<file path="config.mk">
export PLATFORM = asap7
export DESIGN_NAME = sprite_rom_arbiter
export DESIGN_NICKNAME = d
export VERILOG_FILES = /design/src/rtl/sprite_rom_arbiter.sv
export SDC_FILE = /design/constraint.sdc
export NUM_CORES = 1
export LEC_CHECK = 0
export ABC_AREA = 1
export BUFFER_PORTS_ARGS = -buffer_cell BUFx2_ASAP7_75t_R
export CORE_ASPECT_RATIO = 0.7
export CORE_MARGIN = 0.5
export CORE_UTILIZATION = 55
export CORNER = TC
export CTS_BUF_LIST = BUFx4_ASAP7_75t_R
export CTS_CLUSTER_DIAMETER = 30
export DETAILED_ROUTE_END_ITERATION = 7
export PLACE_DENSITY = 0.84
export SYNTH_ARGS = -nofsm -noshare
export SYNTH_HDL_FRONTEND = slang
export SYNTH_SLANG_ARGS = --single-unit
</file>
<file path="constraint.sdc">
# times in ps, capacitances in fF
create_clock -name clk -period 1145 [get_ports clk]
set_input_delay 57.25 -clock clk [delete_from_list [all_inputs] [get_ports clk]]
set_output_delay 57.25 -clock clk [all_outputs]
set_load 1 [all_outputs]
</file>
<file path="src/rtl/sprite_rom_arbiter.sv">
// Round-robin arbiter sharing one sprite ROM read port among N_REQ pixel fetchers.
// An optional per-requester lock keeps the port for up to MAX_BURST grants.
// A tag pipeline tracks ROM latency so each pixel returns with its requester id.
module sprite_rom_arbiter #(
   parameter int unsigned N_REQ     = 4,
   parameter int unsigned ADDR_W    = 19,
   parameter int unsigned DATA_W    = 16,
   parameter int unsigned ROM_LAT   = 2,
   parameter int unsigned MAX_BURST = 8
) (
   input  logic                       clk,
   input  logic                       rst_n,
   input  logic [N_REQ-1:0]           req,
   input  logic [N_REQ-1:0]           lock,
   input  logic [N_REQ*ADDR_W-1:0]    req_addr,
   output logic [N_REQ-1:0]           gnt,
   output logic [ADDR_W-1:0]          rom_addr,
   input  logic [DATA_W-1:0]          rom_data,
   output logic                       rsp_valid,
   output logic [$clog2(N_REQ)-1:0]   rsp_id,
   output logic [DATA_W-1:0]          rsp_data
);

   localparam int unsigned ID_W  = $clog2(N_REQ);
   localparam int unsigned CNT_W = 8;
   localparam int unsigned NSTG  = ROM_LAT + 1;

   typedef enum logic {IDLE, LOCKED} mode_t;

   mode_t                       mode, mode_n;
   logic [ID_W-1:0]             ptr, ptr_n;
   logic [ID_W-1:0]             owner, owner_n;
   logic [CNT_W-1:0]            cnt, cnt_n;
   logic [NSTG-1:0]             tag_v;
   logic [NSTG-1:0][ID_W-1:0]   tag_id;

   logic                        keep;
   logic                        gnt_any;
   logic [ID_W-1:0]             gnt_idx;
   int unsigned                 j;

   // Grant selection: locked owner keeps the port, otherwise round-robin from ptr.
   // After a locked grant ptr already points at owner+1, so release searches others first.
   always_comb begin
      keep    = 1'b0;
      gnt_any = 1'b0;
      gnt_idx = '0;
      j       = 0;
      gnt     = '0;
      mode_n  = mode;
      owner_n = owner;
      cnt_n   = cnt;
      ptr_n   = ptr;

      keep = (mode == LOCKED) && req[owner] && lock[owner] &&
             (cnt < CNT_W'(MAX_BURST));

      if (keep) begin
         gnt_any = 1'b1;
         gnt_idx = owner;
      end else begin
         for (int unsigned k = 0; k < N_REQ; k++) begin
            j = 32'(ptr) + k;
            if (j >= N_REQ) j = j - N_REQ;
            if (!gnt_any && req[j]) begin
               gnt_any = 1'b1;
               gnt_idx = ID_W'(j);
            end
         end
      end

      if (gnt_any) begin
         gnt[gnt_idx] = 1'b1;
         ptr_n = (gnt_idx == ID_W'(N_REQ - 1)) ? '0 : gnt_idx + ID_W'(1);
         if (keep) begin
            cnt_n = cnt + CNT_W'(1);
         end else if (lock[gnt_idx]) begin
            mode_n  = LOCKED;
            owner_n = gnt_idx;
            cnt_n   = CNT_W'(1);
         end else begin
            mode_n = IDLE;
         end
      end else begin
         mode_n = IDLE;
      end
   end

   // Arbitration state, ROM address, tag pipeline and response registers.
   always_ff @(posedge clk or negedge rst_n) begin
      if (!rst_n) begin
         mode      <= IDLE;
         ptr       <= '0;
         owner     <= '0;
         cnt       <= '0;
         tag_v     <= '0;
         tag_id    <= '0;
         rom_addr  <= '0;
         rsp_valid <= 1'b0;
         rsp_id    <= '0;
         rsp_data  <= '0;
      end else begin
         mode  <= mode_n;
         ptr   <= ptr_n;
         owner <= owner_n;
         cnt   <= cnt_n;

         if (gnt_any) rom_addr <= req_addr[32'(gnt_idx)*ADDR_W +: ADDR_W];

         tag_v[0]  <= gnt_any;
         tag_id[0] <= gnt_idx;
         for (int unsigned s = 1; s < NSTG; s++) begin
            tag_v[s]  <= tag_v[s-1];
            tag_id[s] <= tag_id[s-1];
         end

         rsp_valid <= tag_v[ROM_LAT];
         rsp_id    <= tag_id[ROM_LAT];
         if (tag_v[ROM_LAT]) rsp_data <= rom_data;
      end
   end

endmodule

</file>
-- Word level (Yosys, flattened, before mapping)
Cells that the tools add are included.
W data, S select, Z words.
- add/sub/neg operators: 9
- $mul: 1
- $lt $le $gt $ge: 12
- eq/ne operators: 2
- shift operators: 1
- mux-type cells: 44
- bitwise logic cells: 1
- reduce and logical (&&, ||, !) cells: 13
- operators by type and width (operator ; number):
    $mux W32 ; 8
    $lt A32 B3 Y1 const B ; 4
    $shiftx A76 B8 Y19 ; 1
    $mux W1 ; 19
    $mux W8 ; 2
    $bmux W1 S2 ; 7
    $mux W2 ; 6
    $sub A3 B3 Y4 const B ; 3
    $ge A3 B3 Y1 const B ; 3
    $add A8 B1 Y8 const B ; 1
    $lt A8 B4 Y1 const B ; 1
    $logic_and A1 B1 Y1 ; 7
    $mul A2 B5 Y7 const B ; 1
    $add A2 B2 Y3 const B ; 2
    $lt A2 B3 Y1 const B ; 2
    $mux W4 ; 1
    $sub A2 B3 Y4 const B ; 1
    $add A2 B1 Y3 const B ; 1
    $ge A2 B3 Y1 const B ; 1
    $logic_not A1 Y1 ; 3
    $reduce_and A3 Y1 ; 1
    $add A2 B1 Y2 const B ; 1
    $demux W1 S2 ; 1
    $eq A2 B2 Y1 const B ; 1
    5 further kinds ; 5
- register bits: 60
- input port bits: 102
- output and inout port bits: 42
- word-level logic and storage cells: 95

-- Depth between registers and ports, before layout
Gate-level depths: netlist of the first run.
- depth in word-level cells: 27
- depth in mapped cells: 15
- depth with buffers taken out: 14

-- Least setup slack after synthesis of the first run
No wires, ideal clock.
- path type: register -> output
- start point: register ptr[0]
- end point: output gnt[0]
- arrival: 331.5 ps
- data required time: 1087.8 ps
- setup slack: 756.2 ps
- cell stages (with the launch flop): 13
- buffers on the path: 3
- path through: DFFASRHQNx1 -> BUFx12f -> NAND2x2 -> AOI21x1 -> AOI21x1 -> NAND2x2 -> INVx2 -> NOR2x1 -> OAI21x1 -> BUFx6f -> BUFx6f -> NOR2x1 -> AND2x2
- longest elaborated chain between the ends: 24
- elaborated cells between the ends (all ways): 52
- those cells by class: add/sub (7); order compare (6); mux (32); reduce/logical (7)
- ends and longest elaborated chain (what ; line ; RTL):
    from (decl) ; 31 ; logic [ID_W-1:0] ptr, ptr_n;
    from (signal assigned) ; 104 ; ptr <= ptr_n;
    $sub A2 B3 Y4 or $ge A2 B3 Y1 (tied branches) ; 64 ; if (j >= N_REQ) j = j - N_REQ;
    $mux W32 ; 64 ;
    $mux W32 ; 58 ; if (keep) begin
    $bmux W1 S2 ; 65 ; if (!gnt_any && req[j]) begin
    $mux W1 (not written as such) ; 65 ;
    $mux W1 ; 65 ;
    $mux W1 ; 58 ;
    $logic_not A1 Y1 ; 65 ;
    (+9 left out) ; - ;
    $mux W2 (*) ; 65 ;
    $mux W2 (*) ; 58 ;
    named net gnt_idx[0] ; 39 ; logic [ID_W-1:0] gnt_idx;
    $lt A2 B3 Y1 (not written as such) or $ge A2 B1 Y1 (tied branches) ; 73 ; gnt[gnt_idx] = 1'b1;
    $logic_and A1 B1 Y1 (not written as such) ; 73 ;
    $mux W1 (not written as such) ; 73 ;
    $demux W1 S2 (*) ; 73 ;
    $mux W4 (*) ; 72 ; if (gnt_any) begin
    to (decl) ; 16 ; output logic [N_REQ-1:0] gnt,
The timed path passes the listed nets; every way through them passes the cells marked *. The select of a mux whose other input is x is not followed.

-- Final worst setup path of the first run
- start point: register ptr[0]
- end point: output gnt[0]
- longest elaborated chain between the ends: 24
- elaborated cells between the ends (all ways): 52
- those cells by class: add/sub (7); order compare (6); mux (32); reduce/logical (7)
- ends and longest elaborated chain (what ; line):
    $sub A2 B3 Y4 or $ge A2 B3 Y1 (tied branches) ; 64
    $mux W32 ; 64
    $mux W32 ; 58
    $bmux W1 S2 ; 65
    $mux W1 (not written as such) ; 65
    $mux W1 ; 65
    $mux W1 ; 58
    $logic_not A1 Y1 ; 65
    (+8 left out) ; -
    $logic_and A1 B1 Y1 ; 65
    $mux W2 ; 65
    $mux W2 ; 58
    $lt A2 B3 Y1 (not written as such) or $ge A2 B1 Y1 (tied branches) ; 73
    $logic_and A1 B1 Y1 (not written as such) ; 73
    $mux W1 (not written as such) ; 73
    $demux W1 S2 ; 73
    $mux W4 (*) ; 72
Mark *: on every way between the ends. The rest lies on a longest branch, timed or not. The select of a mux whose other input is x is not followed.

==> metrics, run 1 <==
setup slack, reg-to-reg=around 500 ps; total number of vias=4439; worst skew pair latency=roughly 60 ps; setup bufs post-CTS=0; final core area utilization=69.40%; antenna diode count=0; CP cell instances=INVx5 -> NAND2x1 -> NAND2x2 -> NOR2x1 -> AND4x1 -> OAI21x1 -> NAND2x2 -> INVx4 -> AND2x2 -> BUFx2; Fin Hold WS=between 10 and 15 ps; Routed WL per cell=1.646 um; TritonCTS clock tree=done; Total Routing Usage GR=between 10% and 20%; Slowest Stage Delay on Critical Path=between 100 and 150 ps; Synth Instances=444; Worst Reg-to-Reg Cells=11; Slowest-stage cell, CP=DFFASRHQNx1; clock sink count=56; crit path launch type=register; DR vias/cell=between 6 and 7; die area=around 130 sq um; core area=a little over 100 sq um; Worst EP required=roughly 1100 ps; most common cell after layout, fill and taps aside=BUFx2; Nets=roughly 730; antenna-violating nets left=0; cts hold-fix bufs=0; hold depth=2; clock-pin slew on the worst setup and hold paths=~31 ps; Synth Warn #=1; fin crit share=around 62%; post-route insts no fill=around 700; Initial DRC Count=about 120; Max Freq=approximately 1400 MHz; Syn Area/Cell=0.1286 sq um; Cell Rows=31; critical path buffer and inverter count=3; Post-Syn Area=approximately 57 sq um; status=completed; cts bufs inserted=5; sequential share of the synthesized area=between 30% and 40%; I/O pin count=between 100 and 150; final setup TNS=0 ps; M2 WL=~400 um; Synth Register Bits=56; drt first pass iters=3; Fill cells=around 520; Worst-Margin Slew=about 270 ps; fin. max-slew vios=0; min-delay worst type=input pin to register; GRT overflow=0; Initial Utilization=a little under three fifths; area growth from synthesis to layout=23.06%; Critical Path AT=approximately 660 ps; DRC Markers=0; most frequent cells in the layout=BUFx2 (143), NAND2x1 (71), AOI21x1 (67), INVx1 (65); Yosys cell types=28; Longest Clk Path Bufs=2; post-route minimum period=slightly above 700 ps; MaxCap Viol Count=0; HP Start=rom_data[10]; Resized cells post-CTS=0; Die Y-Extent=9.524 um; global-route wire length before repair=between 1500 and 2000 um; Post-DP HPWL=slightly above 900 um; Root Driver=BUFx4; number of global-route vias before repair=around 4200; clock skew=4.370 ps; port bufs=143; hold path endpoint=rsp_data[10]; RSZ-0062 raised after global routing=false; M3 wire len=537 um; GP Congestion=0.5873; Critical Path Sink Type=output pin; Final Hold Vio Count=0; Die Wd=between 10 and 15 um; endpoints failing setup=0; CP delay by family, top=simple AND/OR/NAND/NOR gates; reg2reg start=ptr[0]; htree depth=2; largest net degree at the start of global routing=57; crit-path max FO=43; Inst Count DP=684; max_slew headroom=between 10% and 20%; WS Path Type=register to output pin; ratio of cells with drive above 1 in the final layout=roughly 29%; cell mode on critical path=NAND2x2; M4 wire length=roughly 160 um; WL final=1139 um; RR Endpoint=cnt[1]
flip-flops by register name, indices dropped and copies added, names as in the netlist:
signal / flops
rsp_id: 2
owner: 2
cnt: 4
ptr: 2
tag_id: 6
rsp_valid: 1
mode: 1
tag_v: 3
rsp_data: 16
rom_addr: 19
final cells by class:
cell class | instances | area [sq um] | share of cell area [%]
Multi-Input combinational cell | 295 | 30.15 | 42.91
Inverter | 70 | 3.222 | 4.586
Clock inverter | 2 | 0.1895 | 0.2698
Sequential cell | 56 | 21.23 | 30.21
Tie cell | 56 | 2.449 | 3.486
Tap cell | 62 | 1.808 | 2.573
Clock buffer | 6 | 0.6124 | 0.8716
Timing Repair Buffer | 145 | 10.60 | 15.09
through the flow:
step | instance area, sq um | setup WS, ps
finish | 70.26 | 431.4
global route | 70.26 | 412.5
CTS | 70.26 | 436.4
detailed placement | 69.46 | 505.6
global placement | 69.46 | 522.4
floorplan | 59.50 | 756.2
how the worst max path moves through the flow:
stage | end | depth (start not counted) | start | slack, ps
after floorplan | gnt[0] | 12 | ptr[0] | 756
after global placement | gnt[0] | 10 | ptr[0] | 522
after detailed placement | gnt[0] | 10 | ptr[0] | 506
after CTS | gnt[0] | 10 | ptr[0] | 436
after global routing | gnt[0] | 10 | ptr[0] | 412
final | gnt[0] | 10 | ptr[0] | 431
cell families after synthesis:
| logic type | Yosys count | synth area share [%] |
|---|---|---|
| AOI/OAI and AO/OA | 104 | 20.43 |
| xor gates and xnor gates | 1 | 0.2809 |
| buffers and inverters | 92 | 9.934 |
| DFF | 56 | 37.18 |
| other | 1 | 0.07661 |
| and+or+nand+nor | 190 | 32.10 |
cells in the mapped netlist:
cell type | count | area [sq um]
BUFx12f | 1 | 0.2624
OAI21x1 | 18 | 2.100
AOI211x1 | 1 | 0.1750
NOR3x1 | 11 | 1.764
INVx1 | 65 | 2.843
XOR2x2 | 1 | 0.1604
OR3x1 | 3 | 0.2624
BUFx3 | 4 | 0.3499
AND2x2 | 5 | 0.4374
INVx3 | 1 | 0.07290
NOR2x1 | 39 | 3.412
AND2x4 | 1 | 0.1458
NAND2x2 | 9 | 1.312
DFFASRHQNx1 | 56 | 21.23
AND3x1 | 42 | 3.674
INVx4 | 1 | 0.08748
INVx2 | 2 | 0.1166
OR2x2 | 2 | 0.1750
AND4x1 | 2 | 0.2041
AO21x1 | 18 | 1.575
NAND2x1 | 71 | 6.211
BUFx2 | 8 | 0.5832
NOR2x2 | 5 | 0.7290
BUFx6f | 7 | 1.021
TIEHIx1 | 1 | 0.04374
BUFx4f | 2 | 0.2333
INVx5 | 1 | 0.1021
AOI21x1 | 67 | 7.815
per-layer routing:
layer / GRT usage, % / vias to the layer above / share of wire (%)
M7: 0 / - / 0
M6: 0 / 0 / 0
M5: 2.323 / 0 / 3.2
M4: 4.484 / 61 / 14
M3: 22.69 / 364 / 47
M2: 26.13 / 2297 / 35
M1: - / 1717 / -
Power of run 1 is left out: the tool's default activity adds up to more than one toggle a clock period on the data nets, which glitch-free logic cannot reach.
==> inputs of run 2 (changes only) <==
--- a/config.mk
+++ b/config.mk
@@ -9,12 +9,12 @@
 export BUFFER_PORTS_ARGS = -buffer_cell BUFx2_ASAP7_75t_R
 export CORE_ASPECT_RATIO = 0.7
 export CORE_MARGIN = 0.5
-export CORE_UTILIZATION = 55
+export CORE_UTILIZATION = 49
 export CORNER = TC
 export CTS_BUF_LIST = BUFx4_ASAP7_75t_R
 export CTS_CLUSTER_DIAMETER = 30
 export DETAILED_ROUTE_END_ITERATION = 7
-export PLACE_DENSITY = 0.84
+export PLACE_DENSITY = 0.8
 export SYNTH_ARGS = -nofsm -noshare
 export SYNTH_HDL_FRONTEND = slang
 export SYNTH_SLANG_ARGS = --single-unit
==> constraint.sdc (replaced) <==
# times in ps, capacitances in fF
create_clock -name clk -period 580 [get_ports clk]
set_input_delay 29 -clock clk [delete_from_list [all_inputs] [get_ports clk]]
set_output_delay 29 -clock clk [all_outputs]
set_load 1 [all_outputs]
==> metrics, run 2 (synthesis results as in run 1) <==
status=completed; grt M2 use=26.35% (+0.23 points); endpoints failing setup=0 (unchanged); Total Routing Usage GR=11.03% (-0.37 points); post-route minimum period=between 500 and 600 ps; number of flip-flops in the largest register=19 (unchanged); cell mode on critical path=NAND2x1; GP Congestion=0.5817 (-0.95%); fin. max-slew vios=0 (unchanged); crit-path max FO=13 (-70%); Nets=778 (+6.4%); Root Driver=BUFx4; clock-pin slew on the worst setup and hold paths=33 ps (+2 ps); setup bufs post-CTS=0 (unchanged); critical path buffer and inverter count=4 (+1); final instance area=74.20 sq um (+5.6%); area growth from synthesis to layout=29.95%; DRC Markers=0 (unchanged); most frequent cells in the layout=BUFx2 (184), NAND2x1 (71), AOI21x1 (67), INVx1 (65); RR Endpoint=rom_addr[17]; antenna diode count=0 (unchanged); htree depth=2 (unchanged); Slowest-stage cell, CP=DFFASRHQNx1; DR vias/cell=6.284 (-2.0%); Post-DP HPWL=958 um (+4.7%); RSZ-0062 raised after global routing=false; final setup TNS=0 ps (unchanged); core area=114.5 sq um (+13%); Longest Clk Path Bufs=2 (unchanged); Fill cells=572 (+9.2%); Slowest Stage Delay on Critical Path=79 ps (-62 ps); clock skew=4.441 ps (+0.07061 ps); Die Y-Extent=10.03 um (+5.3%); TritonCTS clock tree=done; clock sink count=56 (unchanged); GRT overflow=0 (unchanged); most flop-heavy register=rom_addr; global-route wire length before repair=2014 um (+7.2%); HP Start=req_addr[67]; Worst Reg-to-Reg Cells=11 (unchanged); M3 Track Usage GR=22.25% (-0.44 points); reg2reg start=ptr[0]; Initial DRC Count=94 (-18%); Critical Path Sink Type=output pin; I/O pin count=144 (unchanged); global routing usage on M4=3.611% (-0.87 points); hold path endpoint=rom_addr[10]; ratio of cells with drive above 1 in the final layout=33.68% (+4.9 points); Critical Path AT=476 ps (-180 ps); Max Freq=between 1500 and 2000 MHz; Worst-Margin Slew=268.2 ps (-2.990 ps); max_slew headroom=16.20% (+0.93 points); WS Path Type=register to output pin; MaxCap Viol Count=0 (unchanged); cts bufs inserted=5 (unchanged); total number of vias=4669 (+5.2%); min-delay worst type=input pin to register; WL final=1232 um (+8.2%); worst skew pair latency=60 ps (about the same); largest registers=rom_addr: 19 flops, rsp_data: 16 flops, tag_id: 6 flops; drt first pass iters=3 (unchanged); antenna-violating nets left=0 (unchanged); die area=139.4 sq um (+11%); fin crit share=just under 90%; Die Wd=13.90 um (+5.5%); Routed WL per cell=1.658 um (+0.74%); crit path launch type=register; CP delay by family, top=simple AND/OR/NAND/NOR gates; most common cell after layout, fill and taps aside=BUFx2; Cell Rows=33 (+6.5%); port bufs=143 (unchanged); Final Hold Vio Count=0 (unchanged); largest net degree at the start of global routing=57 (unchanged); hold depth=4 (+2); CP cell instances=BUFx3 -> NAND2x1 -> NAND2x2 -> NOR2x1 -> NAND2x1 -> OAI21x1 -> NOR2x1 -> OAI21x1 -> BUFx3 -> NAND2x1 -> INVx2 -> BUFx2; setup slack, reg-to-reg=82 ps (-423 ps); Initial Utilization=49.86% (-6.5 points); gr busiest metal=M2; placed cell area=70.16 sq um (+1.0%); Worst EP required=551 ps (-537 ps); number of global-route vias before repair=4555 (+7.5%)
[run 2: changes by cell type in the layout (fill, tap and decap cells not counted)]
cell	change
CKINVDCx6p67	+1
INVx4	+1
BUFx4	-1
BUFx2	+41
INVx3	-1
BUFx6f	+1
INVx6	-1
INVx5	+1
BUFx3	+5
[run 2: cell type report]
type / count / area (sq um) / share of cell area (%)
multi-input combinational: 295 / 30.15 / 40.64
tie: 56 / 2.449 / 3.301
tap: 66 / 1.925 / 2.594
clock inverter: 3 / 0.5395 / 0.7271
sequential: 56 / 21.23 / 28.61
clock buffer: 5 / 0.5103 / 0.6878
inverter: 70 / 3.222 / 4.343
timing repair buffer: 192 / 14.17 / 19.10
[run 2: stage by stage]
stage	util, %	setup WS [ps]	hold WS, ps	instances
6_report	64.80	75.10	0.7874	743
5_1_grt	64.80	55.18	0.02080	743
4_1_cts	64.48	75.11	0.03746	738
3_5_place_dp	61.27	93.16	46.91	694
3_3_place_gp	61.27	103.0	46.77	694
2_1_floorplan	-	197.0	7.837	499
[run 2: repair_timing]
item,in CTS,in global routing
hold endpoints to repair,28,5
hold buffers,36,5
resized for setup,0,0
[run 2: per-layer routing]
| metal | routed length (um) | part of all wire, % | vias up |
|---|---|---|---|
| M7 | 0 | 0 | - |
| M6 | 0 | 0 | 0 |
| M5 | 30 | 2.4 | 0 |
| M4 | 155 | 13 | 61 |
| M3 | 590 | 48 | 371 |
| M2 | 456 | 37 | 2426 |
| M1 | - | - | 1811 |
[run 2: worst max-delay path by stage]
stage                               to  startpoint  cells past startpoint
after global routing            gnt[3]      ptr[0]                     12
after global placement     rom_addr[9]      ptr[0]                     11
after CTS                       gnt[3]      ptr[0]                     12
after detailed placement  rom_addr[13]      ptr[0]                     11
final                           gnt[3]      ptr[0]                     12
after floorplan            rom_addr[4]      ptr[0]                     11
[run 2: worst reg2reg max path, stage by stage, from the launching register on]
cell and delay [ps]:
DFFASRHQNx1 79, BUFx3 46, NAND2x1 30, NAND2x2 17, NOR2x1 47, AND4x1 48
OAI21x1 15, NAND2x2 41, BUFx3 66, AND3x1 56, NOR3x1 17, AOI21x1 14
Power of run 2 is left out for the same reason.
==> inputs of run 3 (changes only) <==
--- a/config.mk
+++ b/config.mk
@@ -9,12 +9,12 @@
 export BUFFER_PORTS_ARGS = -buffer_cell BUFx2_ASAP7_75t_R
 export CORE_ASPECT_RATIO = 0.7
 export CORE_MARGIN = 0.5
-export CORE_UTILIZATION = 49
+export CORE_UTILIZATION = 45
 export CORNER = TC
 export CTS_BUF_LIST = BUFx4_ASAP7_75t_R
 export CTS_CLUSTER_DIAMETER = 30
 export DETAILED_ROUTE_END_ITERATION = 7
-export PLACE_DENSITY = 0.8
+export PLACE_DENSITY = 0.74
 export SYNTH_ARGS = -nofsm -noshare
 export SYNTH_HDL_FRONTEND = slang
 export SYNTH_SLANG_ARGS = --single-unit
==> metrics, run 3 (synthesis results as in run 1) <==
cts bufs inserted=5 (unchanged); RSZ-0062 raised after global routing=false; most frequent cells in the layout=BUFx2 (185), NAND2x1 (71), AOI21x1 (67), INVx1 (65); Critical Path Sink Type=output pin; post-route minimum period=505.7 ps (+0.7864 ps); htree depth=2 (unchanged); antenna diode count=0 (unchanged); MaxCap Viol Count=0 (unchanged); fin. max-slew vios=0 (unchanged); crit path launch type=register; TritonCTS clock tree=done; die area=150.8 sq um (+8.1%); drt first pass iters=2 (-1); number of flip-flops in the largest register=19 (unchanged); antenna-violating nets left=0 (unchanged); GRT overflow=0 (unchanged); global-route wire length before repair=2008 um (-0.30%); most flop-heavy register=rom_addr; number of global-route vias before repair=4452 (-2.3%); Final Hold Vio Count=0 (unchanged); clock sink count=56 (unchanged); largest net degree at the start of global routing=57 (unchanged); Slowest Stage Delay on Critical Path=110 ps (+30 ps); DR vias/cell=6.177 (-1.7%); Initial DRC Count=120 (+28%); total number of vias=4608 (-1.3%); Critical Path AT=477 ps (about the same); DRC Markers=0 (unchanged); Post-DP HPWL=959 um (+0.10%); endpoints failing setup=0 (unchanged); Nets=779 (+0.13%); Die Wd=14.46 um (+4.0%); CP delay by family, top=buffers and inverters; Max Freq=1978 MHz (-0.16%); CP cell instances=BUFx3 -> NOR2x2 -> NOR2x1 -> NOR2x1 -> OAI21x1 -> AOI21x1 -> AOI21x1 -> BUFx3 -> NOR2x2 -> BUFx2; Longest Clk Path Bufs=2 (unchanged); Worst-Margin Slew=269.6 ps (+1.401 ps); most common cell after layout, fill and taps aside=BUFx2; min-delay worst type=input pin to register; status=completed; clock-pin slew on the worst setup and hold paths=31 ps (-2 ps); core area=122.9 sq um (+7.4%); port bufs=143 (unchanged); critical path buffer and inverter count=3 (-1); clock skew=4.245 ps (-0.1961 ps); WL final=1236 um (+0.32%); largest registers=rom_addr: 19 flops, rsp_data: 16 flops, tag_id: 6 flops; ratio of cells with drive above 1 in the final layout=33.78% (+0.098 points); max_slew headroom=15.76% (-0.44 points); Resized cells post-CTS=0 (unchanged); Die Y-Extent=10.42 um (+3.9%); Worst EP required=551 ps (about the same); fin crit share=87.19% (+0.14 points); cts hold-fix bufs=33 (-8.3%); Total Routing Usage GR=10.16% (-0.87 points); WS Path Type=register to output pin; Root Driver=BUFx4; GP Congestion=0.5513 (-5.2%); crit-path max FO=8 (-5); final setup TNS=0 ps (unchanged); area growth from synthesis to layout=29.75%; Initial Utilization=46.44% (-3.4 points); I/O pin count=144 (unchanged); Slowest-stage cell, CP=DFFASRHQNx1; Routed WL per cell=1.657 um (about the same); Cell Rows=34 (+3.0%); worst skew pair latency=60 ps (about the same); setup bufs post-CTS=0 (unchanged)
==> run 3: worst register-to-register path, stage delays in order (launching register included) <==
cell and delay, ps:
DFFASRHQNx1 108, INVx5 35, NAND2x1 20, NAND2x2 20, NOR2x1 28, BUFx3 41
AOI21x1 23, OAI21x1 13, OAI21x1 52, BUFx6f 47, NOR2x1 54, AOI21x1 25
AOI21x1 14, BUFx2 20
==> run 3: metrics by stage <==
stage          hold WS, ps  utilization, %  area [sq um]  setup slack [ps]  instances
4_1_cts           0.005038           59.72         73.42             74.24        737
6_report             1.537           60.26         74.08             74.31        746
5_1_grt            -0.3550           60.26         74.08             55.16        746
3_3_place_gp         46.92           57.12         70.22             104.2        696
3_5_place_dp         47.26           57.12         70.22             95.68        696
2_1_floorplan        7.837               -         59.50             197.0        499
==> run 3: per-layer routing <==
| layer | vias to the layer above | GRT usage, % | wire (um) |
|---|---|---|---|
| M1 | 1813 | - | - |
| M2 | 2403 | 24.75 | 473 |
| M3 | 331 | 19.33 | 569 |
| M4 | 61 | 3.644 | 156 |
| M5 | 0 | 2.106 | 36 |
| M6 | 0 | 0 | 0 |
| M7 | - | 0 | 0 |
==> run 3: area by class of cell <==
| type | instances | area, sq um |
|---|---|---|
| multi-input combinational | 295 | 30.15 |
| tap | 68 | 1.983 |
| timing repair buffer | 193 | 14.24 |
| inverter | 70 | 3.222 |
| clock inverter | 2 | 0.1895 |
| fill | 625 | 48.86 |
| clock buffer | 6 | 0.6124 |
| tie | 56 | 2.449 |
| sequential | 56 | 21.23 |
==> run 3: path summary, 6_finish.rpt <==
check | slack (ps) | end | cells after the start | start
max in group asynchronous | 507 | rom_addr[2] | 1 | rst_n
min in group asynchronous | 7 | rsp_data[8] | 1 | rst_n
setup reg to reg | 77 | rom_addr[1] | 13 | ptr[0]
hold / removal | 2 | rsp_data[1] | 3 | rom_data[1]
setup / recovery | 74 | gnt[1] | 10 | ptr[0]
hold reg to reg | 42 | tag_v[2] | 1 | tag_v[1]
Power of run 3 is left out for the same reason.
